**src/rtl/reg_file_link_wb.sv**
```systemverilog
// Architectural register file with a general write port and a buffered link port.
// Optional read-path forwarding of in-flight writes is enabled with `define BYPASS_EN.
module reg_file_link_wb #(
    parameter int DATA_W   = 32,
    parameter int ADDR_W   = 5,
    parameter int LINK_REG = 31
) (
    input  logic              clk,
    input  logic              rst,
    input  logic [ADDR_W-1:0] rs_addr,
    input  logic [ADDR_W-1:0] rt_addr,
    output logic [DATA_W-1:0] rs_data,
    output logic [DATA_W-1:0] rt_data,
    input  logic              wr_en,
    input  logic [ADDR_W-1:0] wr_addr,
    input  logic [DATA_W-1:0] wr_data,
    input  logic              link_en,
    input  logic [DATA_W-1:0] link_data,
    output logic              busy,
    output logic              link_ovf
);

    localparam int                DEPTH    = 2 ** ADDR_W;
    localparam logic [ADDR_W-1:0] LINK_IDX = ADDR_W'(LINK_REG);

    logic [DATA_W-1:0] r_regs [DEPTH];
    logic              r_pend_vld;
    logic [DATA_W-1:0] r_pend_data;
    logic              r_link_ovf;

    logic              w_we;
    logic [ADDR_W-1:0] w_waddr;
    logic [DATA_W-1:0] w_wdata;
    logic              w_fill;
    logic              w_retire;
    logic              w_ovf_evt;

    // One physical write per clock: general port, then the parked link, then a direct link.
    always_comb begin
        w_we    = 1'b0;
        w_waddr = '0;
        w_wdata = '0;
        if (wr_en) begin
            w_we    = 1'b1;
            w_waddr = wr_addr;
            w_wdata = wr_data;
        end else if (r_pend_vld) begin
            w_we    = 1'b1;
            w_waddr = LINK_IDX;
            w_wdata = r_pend_data;
        end else if (link_en) begin
            w_we    = 1'b1;
            w_waddr = LINK_IDX;
            w_wdata = link_data;
        end
    end

    assign w_fill    = wr_en & link_en & ~r_pend_vld;
    assign w_retire  = r_pend_vld & ~wr_en;
    assign w_ovf_evt = link_en & r_pend_vld;

    always_ff @(posedge clk) begin
        if (rst) begin
            for (int i = 0; i < DEPTH; i++) begin
                r_regs[i] <= '0;
            end
        end else if (w_we && (w_waddr != '0)) begin
            r_regs[w_waddr] <= w_wdata;
        end
    end

    always_ff @(posedge clk) begin
        if (rst) begin
            r_pend_vld  <= 1'b0;
            r_pend_data <= '0;
        end else if (w_fill) begin
            r_pend_vld  <= 1'b1;
            r_pend_data <= link_data;
        end else if (w_retire) begin
            r_pend_vld  <= 1'b0;
        end
    end

    always_ff @(posedge clk) begin
        if (rst) begin
            r_link_ovf <= 1'b0;
        end else if (w_ovf_evt) begin
            r_link_ovf <= 1'b1;
        end
    end

    assign busy     = r_pend_vld;
    assign link_ovf = r_link_ovf;

`ifdef BYPASS_EN
    logic w_link_direct;

    assign w_link_direct = link_en & ~r_pend_vld & ~wr_en;

    always_comb begin
        rs_data = r_regs[rs_addr];
        if (rs_addr == '0) begin
            rs_data = '0;
        end else if (wr_en && (wr_addr == rs_addr)) begin
            rs_data = wr_data;
        end else if (r_pend_vld && (rs_addr == LINK_IDX)) begin
            rs_data = r_pend_data;
        end else if (w_link_direct && (rs_addr == LINK_IDX)) begin
            rs_data = link_data;
        end
    end

    always_comb begin
        rt_data = r_regs[rt_addr];
        if (rt_addr == '0) begin
            rt_data = '0;
        end else if (wr_en && (wr_addr == rt_addr)) begin
            rt_data = wr_data;
        end else if (r_pend_vld && (rt_addr == LINK_IDX)) begin
            rt_data = r_pend_data;
        end else if (w_link_direct && (rt_addr == LINK_IDX)) begin
            rt_data = link_data;
        end
    end
`else
    assign rs_data = (rs_addr == '0) ? '0 : r_regs[rs_addr];
    assign rt_data = (rt_addr == '0) ? '0 : r_regs[rt_addr];
`endif

endmodule

```
**config.mk**
```make
export PLATFORM = asap7
export DESIGN_NAME = reg_file_link_wb
export DESIGN_NICKNAME = d
export VERILOG_FILES = /design/src/rtl/reg_file_link_wb.sv
export SDC_FILE = /design/constraint.sdc
export NUM_CORES = 2
export LEC_CHECK = 0
export BUFFER_PORTS_ARGS = -buffer_cell BUFx2_ASAP7_75t_R
export CORE_MARGIN = 1
export CORE_UTILIZATION = 45
export CORNER = TC
export DETAILED_ROUTE_END_ITERATION = 8
export SLEW_MARGIN = 20
export SYNTH_ARGS = -nofsm -noshare
export SYNTH_HDL_FRONTEND = slang
export SYNTH_SLANG_ARGS = --single-unit
```
**constraint.sdc**
```tcl
# times in ps, capacitances in fF
create_clock -name clk -period 330 [get_ports clk]
set_input_delay 16.5 -clock clk [delete_from_list [all_inputs] [get_ports clk]]
set_output_delay 16.5 -clock clk [all_outputs]
set_load 3 [all_outputs]
```
==> impl_metrics.toml <==
[cells_and_area]
layout-drive-gt1-share_pct = 36.9
num-nets-final = 7921
final_cell_area_um2 = 1020
diodes = 0
areaGrowthSynthToFinish_pct = 11.8

[pwr]
p_leak_nw = 1040
peakVddDrop_v = 0.00658
power_density_nw_per_um2 = 9090

[hold_path]
hold_path_class = "in -> reg"

[synthesis]
ys_ff_latch = 1026
synth_top_area_share_pct = 32.9
synth_ff_type = "DFFHQNx1"
syn_area_per_cell_um2 = 0.123
ys_types = 37
async_reset_ff_share_pct = 0
synthesis.area_um2 = 910
synth_top_area_cell = "DFFHQNx1"
synth_area_leaders = "DFFHQNx1 33%, OAI21x1 11%, OA211x2 9.5%"
synth_nets = 7460
synth_cells = 7377
yosys_warnings = 1
yosysSeqAreaShare_pct = 32.9

[placed_design]
dpl.hpwl_um = 21900
dpl_cell_area_um2 = 933
gp_congestion = 0.614
port_buffers = 148
place_ws_ps = -9.90

[floorplan]
die_x_um = 47.0
core_area_um2 = 2010
core.rowCount = 166
ios = 149
die_y_um = 47.0
start_util_pct = 45.2
die_area_um2 = 2210

[clocking]
cts-root-buf = "BUFx16f"
htreeDepth = 2
cts_buffers = 59
clock_latency_ps = 105
clk_pin_slew_ps = 23
cts.path.max_buffers = 3
cts.sinks = 1026
cts_tree = "done"

[critical_path]
cp_max_fo = 2
arrival_ps = 361
start_kind = "flop"
max_stage_delay_ps = 59
critPathKind = "reg -> out"
crit_path_top_delay_cell = "DFFHQNx1"
end_kind = "primary output"
worstPathRequired_ps = 314
cp_cell_sequence = "INVx1 > OA211x2 > OR3x1 > AO33x2 > OR3x2 > BUFx6f"

[grt]
grt_util_all_layers_pct = 17.3
grt_max_degree = 106
grt_overflow = 0
first_global_vias = 65100
grt_first_pass_wirelength_um = 45300

[timing]
finalHoldViolCount = 0
tns_ps = -2435
max_freq_mhz = 2650
finalSetupViolations = 114
finClkSkew_ps = 15.9
setup_ws_ps = -47.9
period_minus_slack_ps = 378
tightest_slew_ps = 353
finalCritPeriodShare_pct = 115
holdWs_ps = 8.33
slew_headroom_pct = -10.2
slew_viol_final = 26
rsz0062_at_grt = "yes"

[drt]
vias_per_cell = 9.63
wl_m3_um = 16200
m4_length_um = 5290
drc = 0
wl_per_cell_um = 4.07
antenna_left = 0
routed_wl_um = 33800
dr.pass1.iters = 5
wl_m2_um = 11200
via_count = 79900
drtIter0Drc = 2323

[run]
drv_cap = 0

[outcome]
violations = "slew limit, setup timing"
status = "finished with violations"
-- worst paths after layout --
kind	start	endpoint	slack, ps	cells after the start
hold reg to reg	r_regs[8][4]	r_regs[8][4]	63	2
setup / recovery	r_regs[4][30]	rs_data[30]	-48	6
hold / removal	wr_data[28]	r_regs[31][28]	8	5
setup reg to reg	busy	r_regs[23][5]	-15	9
-- where the power goes --
| group | leakage, nW | total, mW | switching [mW] | internal (mW) |
|---|---|---|---|---|
| registers | 225 | 3.84 | 0.0539 | 3.78 |
| logic | 759 | 1.77 | 1.02 | 0.749 |
| clock network | 53.5 | 3.64 | 1.43 | 2.22 |
| total | 1040 | 9.25 | 2.50 | 6.75 |
-- metrics by stage --
step	total power, mW	cells	util [%]
6_report	9.25	8302	50.5
4_1_cts	9.19	8225	50.0
3_3_place_gp	5.57	7664	46.4
2_1_floorplan	5.17	7377	-
5_1_grt	9.37	8302	50.5
3_5_place_dp	5.58	7664	46.4
-- cell families after synthesis --
logic type             after synthesis  share of synthesized area [%]
AO/OA/AOI/OAI                     2789                           34.9
buffers and inverters             1286                           9.68
AND/OR/NAND/NOR                   2276                           22.5
flip-flops                        1026                           32.9
-- state kept, by name, summed over array words and instances, names as in the netlist --
register,cells
busy,1
r_regs,992
r_pend_data,32
link_ovf,1
-- final cells by class --
| type | count | area [um2] |
|---|---|---|
| clock inverters | 9 | 1.27 |
| repair buffers | 1226 | 126 |
| flip-flops and latches | 1026 | 299 |
| clock buffers | 100 | 33.0 |
| inverters | 458 | 20.3 |
| fillers | 10100 | 996 |
| multi-input cells | 5067 | 525 |
| well taps | 416 | 12.1 |
-- Yosys cell counts (41+ instances only) --
library cell     n
INVx1          454
NAND2x1        719
AOI22x1         67
AO221x1         78
NOR2x1         168
DFFHQNx1      1026
AO33x2          50
AO21x1         422
OAI21x1        870
BUFx2          627
OA21x2         452
OA211x2        741
AND3x1         192
AND2x2         249
OR3x1          846
OAI22x1         41
NOR3x1          64
BUFx3          134
-- worst max-delay path, delay by kind of cell, from the launching register on --
kind                   cells  cell delay, ps
buffers and inverters      2              40
DFF                        1              59
and+or+nand+nor            2              78
AOI/OAI and AO/OA          2              79
-- routing by layer --
| metal | vias up | share of wire [%] | global-route usage [%] |
|---|---|---|---|
| M1 | 27000 | - | - |
| M2 | 45000 | 33 | 39.2 |
| M3 | 7269 | 48 | 35.5 |
| M4 | 665 | 16 | 6.01 |
| M5 | 18 | 3.3 | 3.63 |
| M6 | 0 | 0.053 | 0 |
| M7 | - | 0 | 0 |
-- what timing repair did --
action                                  in CTS  in global routing
pin swaps                                  349                265
gates cloned                                 0                 10
endpoints found under the setup margin     104                251
hold buffers                               240                  0
resized for setup                          105                 67
hold endpoints to repair                   696                  0
setup buffers                              212                 67
-- layout by cell type (no fill, tap or decap), types with 78 or more instances in the layout --
master / n
BUFx2: 328
BUFx6f: 287
AO21x1: 422
OA211x2: 741
OR3x1: 837
OA21x2: 454
AND2x2: 249
AND3x1: 186
AO221x1: 78
BUFx3: 564
NAND2x1: 713
DFFHQNx1: 1024
INVx1: 448
NOR2x1: 168
OAI21x1: 870
No activity file was read; power rests on OpenSTA's default activity.
